This run uses the ASAP7 PDK with modified .lib files. The gates' delay, capacitance and power values were changed, so the results differ from those of the original ASAP7. The other PDK files (.lef, .gds, wire RC) are unchanged.

**config.mk**
```make
export PLATFORM = asap7
export DESIGN_NAME = mult_wb_buffer
export DESIGN_NICKNAME = d
export VERILOG_FILES = /design/src/rtl/mult_wb_buffer.sv
export SDC_FILE = /design/constraint.sdc
export NUM_CORES = 1
export LEC_CHECK = 0
export BC_NLDM_LIB_FILES = /design/modified/asap7sc7p5t_AO_RVT_FF_nldm_211120.lib /design/modified/asap7sc7p5t_INVBUF_RVT_FF_nldm_220122.lib /design/modified/asap7sc7p5t_OA_RVT_FF_nldm_211120.lib /design/modified/asap7sc7p5t_SIMPLE_RVT_FF_nldm_211120.lib /design/modified/asap7sc7p5t_SEQ_RVT_FF_nldm_220123.lib
export BUFFER_PORTS_ARGS = -buffer_cell BUFx2_ASAP7_75t_R
export CORE_MARGIN = 1.5
export CORE_UTILIZATION = 40
export CORNER = BC
export DETAILED_ROUTE_END_ITERATION = 10
export PLACE_DENSITY = 0.71
export SETUP_SLACK_MARGIN = 30.0
export SYNTH_ARGS = -nofsm -noshare
export SYNTH_HDL_FRONTEND = slang
export SYNTH_SLANG_ARGS = --single-unit
export TNS_END_PERCENT = 20
```
**constraint.sdc**
```tcl
# times in ps, capacitances in fF
create_clock -name clock -period 957 [get_ports clock]
set_clock_uncertainty 15 [all_clocks]
set_input_delay 143.55 -clock clock [delete_from_list [all_inputs] [get_ports clock]]
set_output_delay 143.55 -clock clock [all_outputs]
set_load 2 [all_outputs]
```
**src/rtl/mult_wb_buffer.sv**
```systemverilog
// mult_wb_buffer: in-order result FIFO between the mult unit and the CDB arbiter.
// Completed multiplies are captured when the unit is not full. The oldest entry
// is presented on cdb_* with a req/grant handshake. avail back-pressures mult.
module mult_wb_buffer #(
    parameter int unsigned DEPTH          = 4,
    parameter int unsigned DATA_W         = 32,
    parameter int unsigned ROBN_W         = 5,
    parameter int unsigned PRN_W          = 6,
    parameter bit          PROTOCOL_CHECK = 1'b1
) (
    input  logic                       clock,
    input  logic                       reset,
    input  logic                       squash,
    input  logic                       done,
    input  logic [DATA_W-1:0]          result,
    input  logic [ROBN_W-1:0]          output_robn,
    input  logic [PRN_W-1:0]           output_dest_prn,
    output logic                       avail,
    output logic                       cdb_req,
    input  logic                       cdb_grant,
    output logic [DATA_W-1:0]          cdb_value,
    output logic [ROBN_W-1:0]          cdb_robn,
    output logic [PRN_W-1:0]           cdb_prn,
    output logic [$clog2(DEPTH):0]     count
);

    localparam int unsigned PTR_W = $clog2(DEPTH);
    localparam int unsigned CNT_W = PTR_W + 1;

    logic [DATA_W-1:0] value_mem [DEPTH];
    logic [ROBN_W-1:0] robn_mem  [DEPTH];
    logic [PRN_W-1:0]  prn_mem   [DEPTH];

    logic [PTR_W-1:0]  head;
    logic [PTR_W-1:0]  tail;
    logic [CNT_W-1:0]  occupancy;
    logic              push;
    logic              pop;

    // Handshake decode; avail may rise on a full buffer when the head is leaving.
    always_comb begin
        cdb_req = (occupancy != '0);
        pop     = cdb_req & cdb_grant;
        avail   = (occupancy != CNT_W'(DEPTH)) | pop;
        push    = done & avail;
        count   = occupancy;
    end

    // Head entry is driven only while a request is outstanding, zero otherwise.
    always_comb begin
        cdb_value = '0;
        cdb_robn  = '0;
        cdb_prn   = '0;
        if (cdb_req) begin
            cdb_value = value_mem[head];
            cdb_robn  = robn_mem[head];
            cdb_prn   = prn_mem[head];
        end
    end

    // Pointer and occupancy update; reset and squash both empty the buffer.
    always_ff @(posedge clock) begin
        if (reset || squash) begin
            head      <= '0;
            tail      <= '0;
            occupancy <= '0;
        end else begin
            if (push) begin
                tail <= tail + 1'b1;
            end
            if (pop) begin
                head <= head + 1'b1;
            end
            if (push && !pop) begin
                occupancy <= occupancy + 1'b1;
            end else if (pop && !push) begin
                occupancy <= occupancy - 1'b1;
            end
        end
    end

    // Entry storage; validity is implied by occupancy so the data needs no reset.
    always_ff @(posedge clock) begin
        if (push && !reset && !squash) begin
            value_mem[tail] <= result;
            robn_mem[tail]  <= output_robn;
            prn_mem[tail]   <= output_dest_prn;
        end
    end

    // mult must never present a result while avail is low; such a result is dropped.
    generate
        if (PROTOCOL_CHECK) begin : g_protocol_check
            a_no_done_without_avail : assert property (
                @(posedge clock) disable iff (reset) !(done && !avail)
            ) else $error("mult_wb_buffer: done asserted while avail low, result dropped");
        end
    endgenerate

endmodule

```
**asap7_excerpts/config.mk**
```make
# From asap7/config.mk (excerpt)
# The design's config.mk overrides what is set with ?=.
export DONT_USE_CELLS          = *x1p*_ASAP7* *xp*_ASAP7*
export DONT_USE_CELLS          += SDF* ICG*
export PLACE_DENSITY ?= 0.60
export MIN_ROUTING_LAYER       ?= M2
export MIN_CLK_ROUTING_LAYER   ?= M4
export MAX_ROUTING_LAYER       ?= M7
```
**asap7_excerpts/tech.lef**
```lef
# From asap7/lef/asap7_tech_1x_201209.lef (excerpt)
LAYER M2
  TYPE ROUTING ;
  DIRECTION HORIZONTAL ;
  WIDTH 0.018 ;
  PITCH 0.045 0.036 ;
END M2
LAYER M3
  TYPE ROUTING ;
  DIRECTION VERTICAL ;
  PITCH 0.036 ;
  WIDTH 0.018 ;
END M3
LAYER M4
  TYPE ROUTING ;
  DIRECTION HORIZONTAL ;
  PITCH 0.048 ;
  WIDTH 0.024 ;
END M4
LAYER M5
  TYPE ROUTING ;
  DIRECTION VERTICAL ;
  PITCH 0.048 ;
  WIDTH 0.024 ;
END M5
LAYER M6
  TYPE ROUTING ;
  DIRECTION HORIZONTAL ;
  PITCH 0.064 ;
  WIDTH 0.032 ;
END M6
LAYER M7
  TYPE ROUTING ;
  DIRECTION VERTICAL ;
  PITCH 0.064 ;
  WIDTH 0.032 ;
  TYPE ROUTING ;
  DIRECTION VERTICAL ;
END M7
# From asap7/lef/asap7sc7p5t_28_R_1x_220121a.lef (excerpt)
SITE asap7sc7p5t
  CLASS CORE ;
  SIZE 0.054 BY 0.270 ;
END asap7sc7p5t
```
**asap7_excerpts/setRC.tcl**
```tcl
# From asap7/setRC.tcl (excerpt)
# Resistance in kohm and capacitance in fF, per um of wire. Final timing uses extracted values instead.
set_layer_rc -layer M2 -resistance 4.62311E-02 -capacitance 1.84542E-01
set_layer_rc -layer M3 -resistance 3.63251E-02 -capacitance 1.53955E-01
set_layer_rc -layer M4 -resistance 2.03083E-02 -capacitance 1.89434E-01
set_layer_rc -layer M5 -resistance 1.93005E-02 -capacitance 1.71593E-01
set_layer_rc -layer M6 -resistance 1.18619E-02 -capacitance 1.76146E-01
set_layer_rc -layer M7 -resistance 1.25311E-02 -capacitance 1.47030E-01
set_wire_rc -signal -resistance 3.23151E-02 -capacitance 1.73323E-01
set_wire_rc -clock -resistance 5.13971E-02 -capacitance 1.44549E-01
```
**asap7_excerpts/modified/cells.lib**
```liberty
/* Modified .lib (not the original ASAP7 values) */
/* An excerpt, not the whole library; the values are the modified ones that the flow read. Cells:
   for some kinds of gate, the type with the most total area after synthesis (run 1). Some cells of
   the worst setup path after synthesis (run 1) are included. Some of that path's arcs have their
   delay table, with only the index points near the path's slews and loads. Of an arc's conditions,
   only those that set its delay on the path are kept. Further tables are examples, with their first
   few index points only. Units and nominal conditions, the same in each file, are given once. Other
   cells, attributes and tables are omitted. */
/* /design/modified/asap7sc7p5t_AO_RVT_FF_nldm_211120.lib (modified) */
library (asap7sc7p5t_AO_RVT_FF_nldm_211120) {
  delay_model : table_lookup;
  capacitive_load_unit (1,ff);
  leakage_power_unit : "1pW";
  time_unit : "1ps";
  voltage_unit : "1V";
  nom_voltage : 0.77;
  lu_table_template (delay_template_7x7_x1) {
    variable_1 : input_net_transition;
    variable_2 : total_output_net_capacitance;
  }
  power_lut_template (power_template_7x7_x1) {
    variable_1 : input_transition_time;
    variable_2 : total_output_net_capacitance;
  }
  cell (AOI211x1_ASAP7_75t_R) {
    area : 0.17496;
    pin (Y) {
      direction : output;
      function : "(!A1 * !B * !C) + (!A2 * !B * !C)";
      timing () {
        related_pin : "A2";
        timing_sense : negative_unate;
        timing_type : combinational;
        cell_rise (delay_template_7x7_x1) {
          index_1 ("10, 20");
          index_2 ("0.72, 1.44, 2.88");
          values ( \
            "10.3902, 13.2441, 18.8018", \
            "11.7207, 14.8588, 20.5633" \
          );
        }
      }
    }
    pin (A1) {
      direction : input;
      capacitance : 0.760089;
      rise_capacitance : 0.752893;
      fall_capacitance : 0.760089;
    }
    pin (A2) {
      direction : input;
      capacitance : 0.82751;
      rise_capacitance : 0.814385;
      fall_capacitance : 0.82751;
    }
    pin (B) {
      direction : input;
      capacitance : 0.809311;
      rise_capacitance : 0.795772;
      fall_capacitance : 0.809311;
    }
    pin (C) {
      direction : input;
      capacitance : 0.879534;
      rise_capacitance : 0.879534;
      fall_capacitance : 0.878165;
    }
  }
  cell (AOI21x1_ASAP7_75t_R) {
    area : 0.11664;
    leakage_power () {
      value : 146.235;
    }
    pin (Y) {
      direction : output;
      function : "(!A1 * !B) + (!A2 * !B)";
      internal_power () {
        related_pin : "B";
        when : "(!A1 * !A2)";
        rise_power (power_template_7x7_x1) {
          index_1 ("5, 10, 20");
          index_2 ("0.36, 0.72");
          values ( \
            "0.224112, 0.227412", \
            "0.22034, 0.222171", \
            "0.22327, 0.223924" \
          );
        }
      }
    }
    pin (A1) {
      direction : input;
      capacitance : 1.02903;
      rise_capacitance : 1.01532;
      fall_capacitance : 1.02903;
    }
    pin (A2) {
      direction : input;
      capacitance : 0.904509;
      rise_capacitance : 0.903737;
      fall_capacitance : 0.904509;
    }
    pin (B) {
      direction : input;
      capacitance : 1.03054;
      rise_capacitance : 1.03054;
      fall_capacitance : 1.02848;
    }
  }
}
/* /design/modified/asap7sc7p5t_INVBUF_RVT_FF_nldm_220122.lib (modified) */
library (asap7sc7p5t_INVBUF_RVT_FF_nldm_211120) {
  lu_table_template (delay_template_7x7_x1) {
    variable_1 : input_net_transition;
    variable_2 : total_output_net_capacitance;
  }
  cell (BUFx2_ASAP7_75t_R) {
    area : 0.0729;
    leakage_power () {
      value : 108.723;
    }
    pin (Y) {
      direction : output;
      function : "A";
    }
    pin (A) {
      direction : input;
      capacitance : 0.54819;
      rise_capacitance : 0.54819;
      fall_capacitance : 0.547871;
    }
  }
  cell (BUFx6f_ASAP7_75t_R) {
    area : 0.1458;
    pin (Y) {
      direction : output;
      function : "A";
      timing () {
        related_pin : "A";
        timing_sense : positive_unate;
        timing_type : combinational;
        cell_rise (delay_template_7x7_x1) {
          index_1 ("5, 10, 20");
          index_2 ("5.76, 11.52");
          values ( \
            "16.3554, 20.0861", \
            "18.3455, 22.0438", \
            "21.5901, 25.3044" \
          );
        }
      }
    }
    pin (A) {
      direction : input;
      capacitance : 1.2665;
      rise_capacitance : 1.2665;
      fall_capacitance : 1.26314;
    }
  }
  cell (INVx1_ASAP7_75t_R) {
    area : 0.04374;
    leakage_power () {
      value : 58.0568;
    }
    pin (Y) {
      direction : output;
      function : "!A";
      timing () {
        related_pin : "A";
        timing_sense : negative_unate;
        timing_type : combinational;
        cell_rise (delay_template_7x7_x1) {
          index_1 ("5, 10");
          index_2 ("0.72, 1.44");
          values ( \
            "8.4943, 11.7241", \
            "10.9116, 14.4745" \
          );
        }
      }
    }
    pin (A) {
      direction : input;
      capacitance : 0.793111;
      rise_capacitance : 0.793066;
      fall_capacitance : 0.793111;
    }
  }
}
/* /design/modified/asap7sc7p5t_OA_RVT_FF_nldm_211120.lib (modified) */
library (asap7sc7p5t_OA_RVT_FF_nldm_211120) {
  lu_table_template (delay_template_7x7_x1) {
    variable_1 : input_net_transition;
    variable_2 : total_output_net_capacitance;
  }
  power_lut_template (power_template_7x7_x1) {
    variable_1 : input_transition_time;
    variable_2 : total_output_net_capacitance;
  }
  cell (OA211x2_ASAP7_75t_R) {
    area : 0.11664;
    leakage_power () {
      value : 126.35;
    }
    pin (Y) {
      direction : output;
      function : "(A1 * B * C) + (A2 * B * C)";
      internal_power () {
        related_pin : "C";
        when : "(!A1 * A2 * B)";
        rise_power (power_template_7x7_x1) {
          index_1 ("5, 10");
          index_2 ("1.44, 2.88");
          values ( \
            "0.212846, 0.218411", \
            "0.210873, 0.216249" \
          );
        }
      }
    }
    pin (A1) {
      direction : input;
      capacitance : 0.551989;
      rise_capacitance : 0.547372;
      fall_capacitance : 0.551989;
    }
    pin (A2) {
      direction : input;
      capacitance : 0.581827;
      rise_capacitance : 0.581468;
      fall_capacitance : 0.581827;
    }
    pin (B) {
      direction : input;
      capacitance : 0.445757;
      rise_capacitance : 0.445757;
      fall_capacitance : 0.438897;
    }
    pin (C) {
      direction : input;
      capacitance : 0.456206;
      rise_capacitance : 0.456206;
      fall_capacitance : 0.447925;
    }
  }
  cell (OA33x2_ASAP7_75t_R) {
    area : 0.1458;
    pin (Y) {
      direction : output;
      function : "(A1 * B1) + (A1 * B2) + (A1 * B3) + (A2 * B1) + (A2 * B2) + (A2 * B3) + (A3 * B1) + (A3 * B2) + (A3 * B3)";
      timing () {
        related_pin : "B1";
        timing_sense : positive_unate;
        timing_type : combinational;
        when : "(A1 * !A2 * !A3 * !B2 * !B3)";
        cell_fall (delay_template_7x7_x1) {
          index_1 ("10, 20, 40");
          index_2 ("1.44, 2.88, 5.76");
          values ( \
            "36.8594, 41.3773, 48.512", \
            "38.9857, 43.5013, 50.6219", \
            "43.0646, 47.6524, 54.7971" \
          );
        }
      }
    }
    pin (A1) {
      direction : input;
      capacitance : 0.590102;
      rise_capacitance : 0.589176;
      fall_capacitance : 0.590102;
    }
    pin (A2) {
      direction : input;
      capacitance : 0.560395;
      rise_capacitance : 0.559105;
      fall_capacitance : 0.560395;
    }
    pin (A3) {
      direction : input;
      capacitance : 0.625813;
      rise_capacitance : 0.625813;
      fall_capacitance : 0.618486;
    }
    pin (B1) {
      direction : input;
      capacitance : 0.625094;
      rise_capacitance : 0.617379;
      fall_capacitance : 0.625094;
    }
    pin (B2) {
      direction : input;
      capacitance : 0.60528;
      rise_capacitance : 0.597503;
      fall_capacitance : 0.60528;
    }
    pin (B3) {
      direction : input;
      capacitance : 0.661862;
      rise_capacitance : 0.661862;
      fall_capacitance : 0.661543;
    }
  }
}
/* /design/modified/asap7sc7p5t_SIMPLE_RVT_FF_nldm_211120.lib (modified) */
library (asap7sc7p5t_SIMPLE_RVT_FF_nldm_250407) {
  lu_table_template (delay_template_7x7) {
    variable_1 : input_net_transition;
    variable_2 : total_output_net_capacitance;
  }
  cell (AND3x1_ASAP7_75t_R) {
    area : 0.08748;
    cell_leakage_power : 142.506;
    leakage_power () {
      value : 142.506;
    }
    pin (Y) {
      direction : output;
      function : "(A * B * C)";
      timing () {
        related_pin : "A";
        timing_sense : positive_unate;
        timing_type : combinational;
        cell_rise (delay_template_7x7) {
          index_1 ("5, 10");
          index_2 ("0.72, 1.44, 2.88");
          values ( \
            "18.1189, 21.0637, 26.092", \
            "19.5634, 22.4917, 27.5123" \
          );
        }
      }
    }
    pin (A) {
      direction : input;
      capacitance : 0.731721;
      rise_capacitance : 0.730713;
      fall_capacitance : 0.731721;
    }
    pin (B) {
      direction : input;
      capacitance : 0.685941;
      rise_capacitance : 0.685941;
      fall_capacitance : 0.673429;
    }
    pin (C) {
      direction : input;
      capacitance : 0.722867;
      rise_capacitance : 0.722867;
      fall_capacitance : 0.709495;
    }
  }
  cell (FAx1_ASAP7_75t_R) {
    area : 0.20412;
    cell_leakage_power : 286.497;
    leakage_power () {
      value : 286.497;
    }
    pin (CON) {
      direction : output;
      function : "(!A * !B) + (!A * !CI) + (!B * !CI)";
      timing () {
        related_pin : "CI";
        timing_sense : negative_unate;
        timing_type : combinational;
        when : "(!A * B)";
        cell_rise (delay_template_7x7) {
          index_1 ("5, 10, 20");
          index_2 ("2.88, 5.76, 11.52");
          values ( \
            "27.421, 43.8497, 76.5437", \
            "29.0764, 45.5575, 78.257", \
            "32.4557, 48.997, 81.7953" \
          );
        }
      }
    }
    pin (SN) {
      direction : output;
      function : "(A * B * !CI) + (A * !B * CI) + (!A * B * CI) + (!A * !B * !CI)";
    }
    pin (A) {
      direction : input;
      capacitance : 1.94112;
      rise_capacitance : 1.94112;
      fall_capacitance : 1.93933;
    }
    pin (B) {
      direction : input;
      capacitance : 2.12988;
      rise_capacitance : 2.12677;
      fall_capacitance : 2.12988;
    }
    pin (CI) {
      direction : input;
      capacitance : 1.56873;
      rise_capacitance : 1.56659;
      fall_capacitance : 1.56873;
    }
  }
  cell (NAND2x1_ASAP7_75t_R) {
    area : 0.08748;
    cell_leakage_power : 163.571;
    leakage_power () {
      value : 163.571;
    }
    pin (Y) {
      direction : output;
      function : "(!A) + (!B)";
      timing () {
        related_pin : "B";
        timing_sense : negative_unate;
        timing_type : combinational;
        cell_fall (delay_template_7x7) {
          index_1 ("10, 20");
          index_2 ("0.72, 1.44");
          values ( \
            "7.08464, 9.17341", \
            "8.58018, 11.3529" \
          );
        }
      }
    }
    pin (A) {
      direction : input;
      capacitance : 0.927923;
      rise_capacitance : 0.927923;
      fall_capacitance : 0.898967;
    }
    pin (B) {
      direction : input;
      capacitance : 0.929273;
      rise_capacitance : 0.927888;
      fall_capacitance : 0.929273;
    }
  }
  cell (NOR2x1_ASAP7_75t_R) {
    area : 0.08748;
    cell_leakage_power : 102.755;
    leakage_power () {
      value : 102.755;
    }
    pin (Y) {
      direction : output;
      function : "(!A * !B)";
    }
    pin (A) {
      direction : input;
      capacitance : 1.27464;
      rise_capacitance : 1.23172;
      fall_capacitance : 1.27464;
    }
    pin (B) {
      direction : input;
      capacitance : 1.2919;
      rise_capacitance : 1.2919;
      fall_capacitance : 1.28961;
    }
  }
  cell (NOR3x1_ASAP7_75t_R) {
    area : 0.16038;
    pin (Y) {
      direction : output;
      function : "(!A * !B * !C)";
      timing () {
        related_pin : "C";
        timing_sense : negative_unate;
        timing_type : combinational;
        cell_fall (delay_template_7x7) {
          index_1 ("20, 40, 80, 160");
          index_2 ("0.72, 1.44, 2.88, 5.76");
          values ( \
            "16.9756, 19.4433, 23.8869, 32.3625", \
            "22.2278, 25.3631, 30.8554, 40.164", \
            "29.5136, 33.5272, 40.5926, 52.6507", \
            "39.8379, 44.9542, 54.0239, 69.6441" \
          );
        }
      }
    }
    pin (A) {
      direction : input;
      capacitance : 1.67922;
      rise_capacitance : 1.67922;
      fall_capacitance : 1.67371;
    }
    pin (B) {
      direction : input;
      capacitance : 1.63389;
      rise_capacitance : 1.57625;
      fall_capacitance : 1.63389;
    }
    pin (C) {
      direction : input;
      capacitance : 1.58792;
      rise_capacitance : 1.52401;
      fall_capacitance : 1.58792;
    }
  }
  cell (OR2x2_ASAP7_75t_R) {
    area : 0.08748;
    cell_leakage_power : 184.762;
    leakage_power () {
      value : 184.762;
    }
    pin (Y) {
      direction : output;
      function : "(A) + (B)";
      timing () {
        related_pin : "B";
        timing_sense : positive_unate;
        timing_type : combinational;
        cell_rise (delay_template_7x7) {
          index_1 ("10, 20");
          index_2 ("1.44, 2.88, 5.76");
          values ( \
            "19.4055, 22.4313, 27.779", \
            "22.9869, 26.0092, 31.3598" \
          );
        }
      }
    }
    pin (A) {
      direction : input;
      capacitance : 0.453554;
      rise_capacitance : 0.443594;
      fall_capacitance : 0.453554;
    }
    pin (B) {
      direction : input;
      capacitance : 0.451913;
      rise_capacitance : 0.451913;
      fall_capacitance : 0.451462;
    }
  }
  cell (XNOR2x2_ASAP7_75t_R) {
    area : 0.16038;
    cell_leakage_power : 257.79;
    leakage_power () {
      value : 257.79;
    }
    pin (Y) {
      direction : output;
      function : "(A * B) + (!A * !B)";
      timing () {
        related_pin : "A";
        timing_sense : non_unate;
        timing_type : combinational;
        cell_rise (delay_template_7x7) {
          index_1 ("5, 10, 20");
          index_2 ("1.44, 2.88");
          values ( \
            "24.675, 27.3732", \
            "26.0499, 28.7546", \
            "28.4564, 31.1575" \
          );
        }
      }
    }
    pin (A) {
      direction : input;
      capacitance : 0.984838;
      rise_capacitance : 0.979005;
      fall_capacitance : 0.984838;
    }
    pin (B) {
      direction : input;
      capacitance : 0.923049;
      rise_capacitance : 0.923049;
      fall_capacitance : 0.835577;
    }
  }
}
/* /design/modified/asap7sc7p5t_SEQ_RVT_FF_nldm_220123.lib (modified) */
library (asap7sc7p5t_SEQ_RVT_FF_nldm_220123) {
  lu_table_template (delay_template_7x7) {
    variable_1 : input_net_transition;
    variable_2 : total_output_net_capacitance;
  }
  power_lut_template (passive_power_template_7x1) {
    variable_1 : input_transition_time;
  }
  cell (DFFHQNx1_ASAP7_75t_R) {
    area : 0.2916;
    leakage_power () {
      value : 203.442;
    }
    pin (QN) {
      direction : output;
      function : "IQN";
      timing () {
        related_pin : "CLK";
        timing_sense : non_unate;
        timing_type : rising_edge;
        cell_rise (delay_template_7x7) {
          index_1 ("5, 10");
          index_2 ("0.72, 1.44, 2.88");
          values ( \
            "46.2442, 50.8081, 58.2701", \
            "48.3991, 52.9084, 60.3789" \
          );
        }
      }
    }
    pin (CLK) {
      direction : input;
      capacitance : 0.52201;
      rise_capacitance : 0.517449;
      fall_capacitance : 0.52201;
      internal_power () {
        when : "(!D * !QN)";
        fall_power (passive_power_template_7x1) {
          index_1 ("5, 10");
          values ( \
            "0.627747, 0.62268" \
          );
        }
      }
    }
    pin (D) {
      direction : input;
      capacitance : 0.62135;
      rise_capacitance : 0.62135;
      fall_capacitance : 0.619256;
    }
    ff (IQN,IQNN) {
      clocked_on : "CLK";
      next_state : "!D";
    }
  }
}
```
# results with the modified .lib
# Cells and area after synthesis (run 1), for the excerpt's cell types

Instances and area:

| library cell     | count | area (um^2) |
|---|---|---|
| DFFHQNx1         | 181   | 52.780 |
| AOI21x1          | 131   | 15.280 |
| OA211x2          | 88    | 10.264 |
| NAND2x1          | 88    | 7.698 |
| BUFx2            | 63    | 4.593 |
| INVx1            | 94    | 4.112 |
| NOR2x1           | 44    | 3.849 |
| BUFx6f           | 6     | 0.875 |
| AND3x1           | 6     | 0.525 |
| XNOR2x2          | 2     | 0.321 |
| FAx1             | 1     | 0.204 |
| AOI211x1         | 1     | 0.175 |
| OR2x2            | 2     | 0.175 |
| NOR3x1           | 1     | 0.160 |
| OA33x2           | 1     | 0.146 |
| other types (14) | 254   | 23.809 |
| all cells        | 963   | 124.965 |

# Cell delays on the worst setup path before layout (run 1)

OpenSTA, ideal clock, no wires.

Kind: input-to-reg
Arrival at the input port: 143.6 ps

Arcs:

| library cell | pins      | edge in and out | input slew (ps) | load (fF) | cell delay (ps) |
|---|---|---|---|---|---|
| BUFx6f       | A to Y    | rise to rise    | 0.0             | 8.43      | 16.1 |
| OR2x2        | B to Y    | rise to rise    | 14.9            | 2.28      | 22.9 |
| OR2x2        | B to Y    | rise to rise    | 13.5            | 0.55      | 18.8 |
| BUFx2        | A to Y    | rise to rise    | 8.6             | 3.83      | 22.4 |
| NAND2x1      | B to Y    | rise to fall    | 18.3            | 0.53      | 7.6 |
| AO21x1       | B to Y    | fall to fall    | 9.5             | 1.57      | 18.5 |
| FAx1         | CI to CON | fall to rise    | 11.6            | 3.49      | 33.1 |
| NOR3x1       | C to Y    | rise to fall    | 66.1            | 1.87      | 32.7 |
| OA33x2       | B1 to Y   | fall to fall    | 35.7            | 0.83      | 40.2 |
| AOI211x1     | A2 to Y   | fall to rise    | 15.3            | 0.62      | 10.7 |

Data arrival time: 366.6 ps
Data required time: 922.3 ps
Path slack: 555.7 ps

# results with the modified .lib
==> results of run 1 <==
==> worst reg2reg max path: stages, from the launching register on <==
cell and delay, ps:
DFFHQNx1 78, NOR3x2 104, OA211x2 200, BUFx3 89
NOR2x1 27, AO21x1 15
==> final cells by class <==
| cell class | count | area share (%) |
|---|---|---|
| Timing Repair Buffer | 101 | 5.62 |
| Sequential cell | 181 | 39.2 |
| Tap cell | 130 | 2.82 |
| Clock inverter | 13 | 1.08 |
| Multi-Input combinational cell | 602 | 45.3 |
| Inverter | 94 | 3.07 |
| Clock buffer | 19 | 2.91 |
==> power groups by stage <==
stage                     combinational (mW)  sequential (mW)  clock, mW
after CTS                              0.147            0.346      0.210
after floorplan                        0.125            0.353          0
final                                  0.146            0.346      0.207
after global placement                 0.145            0.355          0
after detailed placement               0.147            0.356          0
after global routing                   0.156            0.349      0.218
==> stage by stage <==
| step | instances | util, % | area (µm²) |
|---|---|---|---|
| 5_1_grt | 1140 | 43.4 | 135 |
| 2_1_floorplan | 963 | - | 125 |
| 4_1_cts | 1140 | 43.4 | 135 |
| 3_5_place_dp | 1108 | 41.7 | 129 |
| 6_report | 1140 | 43.4 | 135 |
| 3_3_place_gp | 1108 | 41.7 | 129 |
==> kinds of logic (layout without fill, tap and decap cells) <==
group / count (synthesis) / in the layout / synth area share (%)
compound gates: 445 / 445 / 37.0
flops: 181 / 181 / 42.2
buf+inv: 180 / 227 / 9.07
simple gates: 153 / 153 / 11.1
xor+xnor: 3 / 3 / 0.397
fa+ha+maj: 1 / 1 / 0.163
==> cells in the final DEF (no fill, tap or decap), types with 2 or more instances in the layout <==
cell,synthesis,final
DFFHQNx1,181,180
AND2x4,2,3
NAND2x1,88,88
XNOR2x2,2,2
OA211x2,88,88
BUFx6f,6,2
BUFx10,0,16
AND2x2,5,4
INVx4,0,2
INVx2,0,3
OR3x1,2,2
BUFx3,13,4
AO21x1,173,173
INVx5,0,3
AOI21x1,131,131
OA21x2,47,47
OAI21x1,3,3
BUFx2,63,95
INVx1,94,93
AND3x1,6,6
NOR2x1,44,44
OR2x2,2,2
INVx6,0,4
==> state kept, by name (all words and copies together), names as in the netlist, named ones only <==
| register | count |
|---|---|
| count | 3 |
| head | 2 |
| prn_mem | 24 |
| robn_mem | 20 |
| tail | 2 |
| value_mem | 128 |
==> layer usage <==
| layer | up-vias | wire length, µm | GRT usage, % |
|---|---|---|---|
| M5 | 0 | 83 | 2.05 |
| M1 | 3334 | - | - |
| M7 | - | 0 | 0 |
| M4 | 67 | 195 | 2.15 |
| M2 | 4603 | 1010 | 16.2 |
| M6 | 0 | 0 | 0 |
| M3 | 351 | 1120 | 13.1 |
==> worst paths after layout <==
| path | start | to | slack, ps | depth (start not counted) |
|---|---|---|---|---|
| hold reg to reg | value_mem[3][4]$_DFFE_PP_ | value_mem[3][4]$_DFFE_PP_ | 41 | 2 |
| hold / removal | value_mem[3][4]$_DFFE_PP_ | value_mem[3][4]$_DFFE_PP_ | 41 | 2 |
| setup / recovery | flop | cdb_value[16] | 263 | 4 |
| setup reg to reg | tail[1]$_SDFFE_PP0P_ | value_mem[2][8]$_DFFE_PP_ | 418 | 5 |
==> metrics.md, run 1 <==
| Metric | Value |
|---|---|
| Violated checks | max-slew violations |
| Synthesized netlist cell count | 963 |
| Vias | 8355 |
| Total of fill cells in the finished design | 1540 |
| Part of the total power dissipated in the clock network | 29.6% |
| Post-CTS setup-driven buffer insertion count | 0 |
| Count of standard-cell rows | 65 |
| Clock Root Buffer | BUFx4 |
| Average cell area after synthesis | 0.130 µm² |
| Final net count | 1046 |
| Critical Path Slowest Stage Cell | DFFHQNx3 |
| Startpoint Class | flop |
| Overall fraction of global-route tracks in use | 6.86% |
| Gate power share | 20.9% |
| Post-Route Setup TNS | 0 ps |
| Largest delay contributor family on the critical path | flip-flops |
| Number of hold violations in the final report | 0 |
| RSZ-0062 raised after global routing | false |
| Number of clock buffers inserted by TritonCTS | 17 |
| Top flip-flop cell by instance count after synthesis | DFFHQNx1 |
| Antenna cell count | 0 |
| Proportion of netlist area held by the largest area contributor | 42.2% |
| Standby leakage power | 125 nW |
| Outcome | finished, violations left |
| Synth-to-Final Area Change | 7.70% |
| CTS tree | done |
| Count of warnings emitted by yosys | 1 |
| Register bit count reported by yosys | 181 |
| CTS HTree Levels | 4 |
| Smallest setup slack after layout | 263 ps |
| Area of the die | 427 µm² |
| Max Cap Viol | 0 |
| Bufs and invs on worst path | 2 |
| Required @ worst endpoint | 798 ps |
| Post-layout power | 0.699 mW |
| Clock slew at reported path FFs | 19 ps |
| List of most frequent post-synthesis cells | DFFHQNx1, AO21x1, AOI21x1 |
| Leading cell type by number of instances after synthesis | DFFHQNx1 |
| Net Count, Synth | 1012 |
| PortBufs | 95 |
| Post-DP HPWL | 1.46 mm |
| Startpoint-to-endpoint class of the critical path | reg -> out |
| Die outline width | 20.7 µm |
| Final ANT Viol Nets | 0 |
| Area used by multi-input combinational logic | 60.9 µm² |
| Kind of path behind the tightest hold check | reg -> reg |
| Cell types occupying the most area after synthesis | DFFHQNx1, AOI21x1, AO21x1 |
| Longest individual stage delay on the worst path | 127 ps |
| Vias in the first global route | 7559 |
| Fraction of final layout cells with drive strength greater than 1 | 28.0% |
| Worst slew margin relative to its limit | -7.40% |
| Crit-path max FO | 117 |
| Sequential share of the synthesized area | 42.2% |
| Final setup vio count | 0 |
| Measured slew at the worst slew-check pin | 344 ps |
| Critical Path AT | 535 ps |
| Total I/O pin count | 96 |
| Post-Place Worst Slack | 331 ps |
| Ys async rst share | 0% |
| Iteration count of the initial detailed-routing pass | 4 |
| First-pass GRT wire length | 3.84 mm |
| Power Density | 5190 mW/mm² |
| Post-detailed-route wirelength per cell | 2.11 µm |
| Period Utilization, post-route | 72.5% |
| Timing-limited maximum frequency | 1440 MHz |
| Storage element area | 52.8 µm² |
| Cell internal power dissipation | 0.472 mW |
| Cell taking the most area after synthesis | DFFHQNx1 |
| TritonCTS sink count | 181 |
| Starting utilization of the core area | 40.3% |
| Clock insertion delay at the later pin of the skew report | 81 ps |
| Peak supply drop | 1.27 mV |
| Die boundary height | 20.7 µm |
| Violation count after the first detailed-routing iteration | 208 |
| Series of cell instances along the critical path | BUFx6f -> OA211x2 -> OA21x2 -> BUFx2 |
| Maximum number of pins on one net before global-route repair | 118 |
| Period minus WS final | 694 ps |
| Part of the total power dissipated in sequential elements | 49.5% |
| Final weighted congestion of routability-driven global placement | 0.518 |
| Final Slew Violations | 41 |
| Tightest hold margin | 40.7 ps |
| Routed WL | 2.41 mm |
| Max clock buf depth | 2 |
| Crit path capture type | primary output |
| Net switching share of the total power | 32.5% |
| Yosys cell types | 29 |
| Core ar. | 310 µm² |
| Count of cells resized by post-cts repair | 0 |
| DRC violations left | 0 |
| Via-per-instance ratio | 7.33 |
| Residual overflow from global routing | 0 |
| Switching power | 0.227 mW |
| Total standard cell area after synthesis | 125 µm² |
| Post-cts hold buffer count | 0 |
Power figures use the tool's default switching activity.
==> run 2, diff against run 1 <==
PLACE_DENSITY = 0.73   (was 0.71)
clock period = 580 ps   (was 957 ps; I/O delays follow)
# results with the modified .lib
==> metrics.md, run 2 (synthesis results as in run 1) <==
| Metric | Value |
|---|---|
| PortBufs | 95 (unchanged) |
| Placed Instances | 1116 (+0.72%) |
| Crit path capture type | primary output |
| Final setup vio count | 0 (unchanged) |
| Part of the total power dissipated in sequential elements | 47.9% (-1.6 points) |
| Critical Path AT | 417 ps (-119 ps) |
| Post-Route Setup TNS | 0 ps (unchanged) |
| Iteration count of the initial detailed-routing pass | 4 (unchanged) |
| Post-detailed-route wirelength per cell | 2.15 µm (+1.9%) |
| Maximum number of pins on one net before global-route repair | 69 (-42%) |
| DRC violations left | 0 (unchanged) |
| Overall fraction of global-route tracks in use | 7.06% (+0.19 points) |
| Peak supply drop | 2.04 mV (+61%) |
| Clock insertion delay at the later pin of the skew report | 83 ps (about the same) |
| Total I/O pin count | 96 (unchanged) |
| Vias in the first global route | 7689 (+1.7%) |
| Clock slew at reported path FFs | 18 ps (about the same) |
| Standby leakage power | 129 nW (+2.9%) |
| Largest register FFs | 128 (unchanged) |
| Die boundary height | 20.7 µm (unchanged) |
| Post-DP HPWL | 1.53 mm (+4.7%) |
| Placement Cell Area | 130 µm² (+0.68%) |
| Max clock buf depth | 2 (unchanged) |
| Vias | 8444 (+1.1%) |
| Startpoint-to-endpoint class of the critical path | reg -> out |
| Number of clock buffers inserted by TritonCTS | 17 (unchanged) |
| Filler-free cell count of the finished design | 1161 (+1.8%) |
| CTS tree | done |
| Via-per-instance ratio | 7.27 (-0.76%) |
| Part of the total power dissipated in the clock network | 31.6% (+2.0 points) |
| Power Density | 8670 mW/mm² (+67%) |
| Required @ worst endpoint | 478 ps (-320 ps) |
| Switching power | 0.368 mW (+62%) |
| Net switching share of the total power | 30.9% (-1.6 points) |
| Gate power share | 20.4% (-0.5 points) |
| Startpoint Class | flop |
| Period Utilization, post-route | 89.4% |
| Fraction of final layout cells with drive strength greater than 1 | 29.5% (+1.5 points) |
| Top register by number of flip-flops | value_mem |
| Outcome | finished, final reports clean |
| Crit-path max FO | 44 (-62%) |
| Synth-to-Final Area Change | 9.95% |
| Final Cell Area | 137 µm² (+2.1%) |
| First-pass GRT wire length | 3.91 mm (+2.0%) |
| Antenna cell count | 0 (unchanged) |
| Max Cap Viol | 0 (unchanged) |
| Clock Root Buffer | BUFx4 |
| Final weighted congestion of routability-driven global placement | 0.545 (+5.2%) |
| Starting utilization of the core area | 40.3% (unchanged) |
| Most common cell after layout, fill and taps aside | DFFHQNx1 |
| Die outline width | 20.7 µm (unchanged) |
| Final Slew Violations | 0 (-100%) |
| Count of standard-cell rows | 65 (unchanged) |
| Residual overflow from global routing | 0 (unchanged) |
| Worst slew margin relative to its limit | 34.9% (+42 points) |
| CTS HTree Levels | 4 (unchanged) |
| Number of hold violations in the final report | 0 (unchanged) |
| Measured slew at the worst slew-check pin | 208 ps (-135 ps) |
| Most frequent cells in the layout | DFFHQNx1, AO21x1, AOI21x1 |
| TritonCTS sink count | 181 (unchanged) |
| Violation count after the first detailed-routing iteration | 209 (+0.48%) |
| Period minus WS final | 519 ps |
| Final net count | 1067 (+2.0%) |
| Top flop regs | value_mem (128), prn_mem (24), robn_mem (20) |
| RSZ-0062 raised after global routing | false |
| Kind of path behind the tightest hold check | in -> reg |
| Routed WL | 2.50 mm (+3.7%) |
| Timing-limited maximum frequency | 1930 MHz |
| Final ANT Viol Nets | 0 (unchanged) |
| Core ar. | 310 µm² (unchanged) |
| Final Util | 44.3% (+0.91 points) |
| Area of the die | 427 µm² (unchanged) |
| Cell internal power dissipation | 0.823 mW (+75%) |
-- run 2: cell types whose count changed in the layout (fill, tap and decap cells not counted), sizes merged --
cell	change
INV	-5
BUF	+26
-- run 2: final cells by class --
type | count | area, µm²
fillers | 1508 | 172
well taps | 130 | 3.79
clock inverters | 8 | 0.977
multi-input cells | 602 | 60.9
flip-flops and latches | 181 | 52.8
clock buffers | 24 | 5.38
inverters | 94 | 4.14
repair buffers | 122 | 9.39
-- run 2: through the flow --
step | hold slack [ps] | setup slack, ps | total power [mW]
global placement | 40.8 | 119 | 0.826
finish | 3.58 | 61.3 | 1.19
global route | 0.224 | 33.3 | 1.23
CTS | 0.0676 | 56.6 | 1.20
detailed placement | 40.9 | 116 | 0.830
floorplan | 39.9 | 235 | 0.787
-- run 2: final timing paths --
kind	end	start	slack, ps	cells past startpoint
worst max-delay path	cdb_value[28]	flop	61	5
worst min-delay path	value_mem[3][1]$_DFFE_PP_	result[1]	4	2
worst max register to register	value_mem[3][4]$_DFFE_PP_	count[0]$_SDFFE_PP0P_	234	5
worst min register to register	value_mem[3][19]$_DFFE_PP_	value_mem[3][19]$_DFFE_PP_	41	2
-- run 2: power groups by stage --
stage               registers [mW]  logic, mW  clock network [mW]
floorplan                    0.582      0.206                   0
global placement             0.586      0.241                   0
detailed placement           0.587      0.243                   0
CTS                          0.572      0.245               0.381
global route                 0.576      0.259               0.393
finish                       0.571      0.244               0.377
-- run 2: what timing repair did --
action / 4_1_cts / 5_1_grt
setup buffers: 0 / 0
hold buffers: 8 / 5
endpoints found under the hold margin: 15 / 9
endpoints found under the setup margin: 43 / 0
resized for setup: 1 / 0
-- run 2: per-layer routing --
layer | vias up | GRT usage [%] | routed length [µm] | share of wire [%]
M7 | - | 0 | 0 | 0
M6 | 0 | 0 | 0 | 0
M5 | 0 | 1.95 | 72 | 2.9
M4 | 72 | 2.24 | 223 | 8.9
M3 | 417 | 13.3 | 1160 | 47
M2 | 4579 | 17.0 | 1040 | 42
M1 | 3376 | - | - | -
-- run 2: critical path, cell delays in order (launching register included) --
cell	delay, ps
DFFHQNx1	51
BUFx3	56
INVx3	86
OA211x2	83
OA21x2	27
BUFx2	22
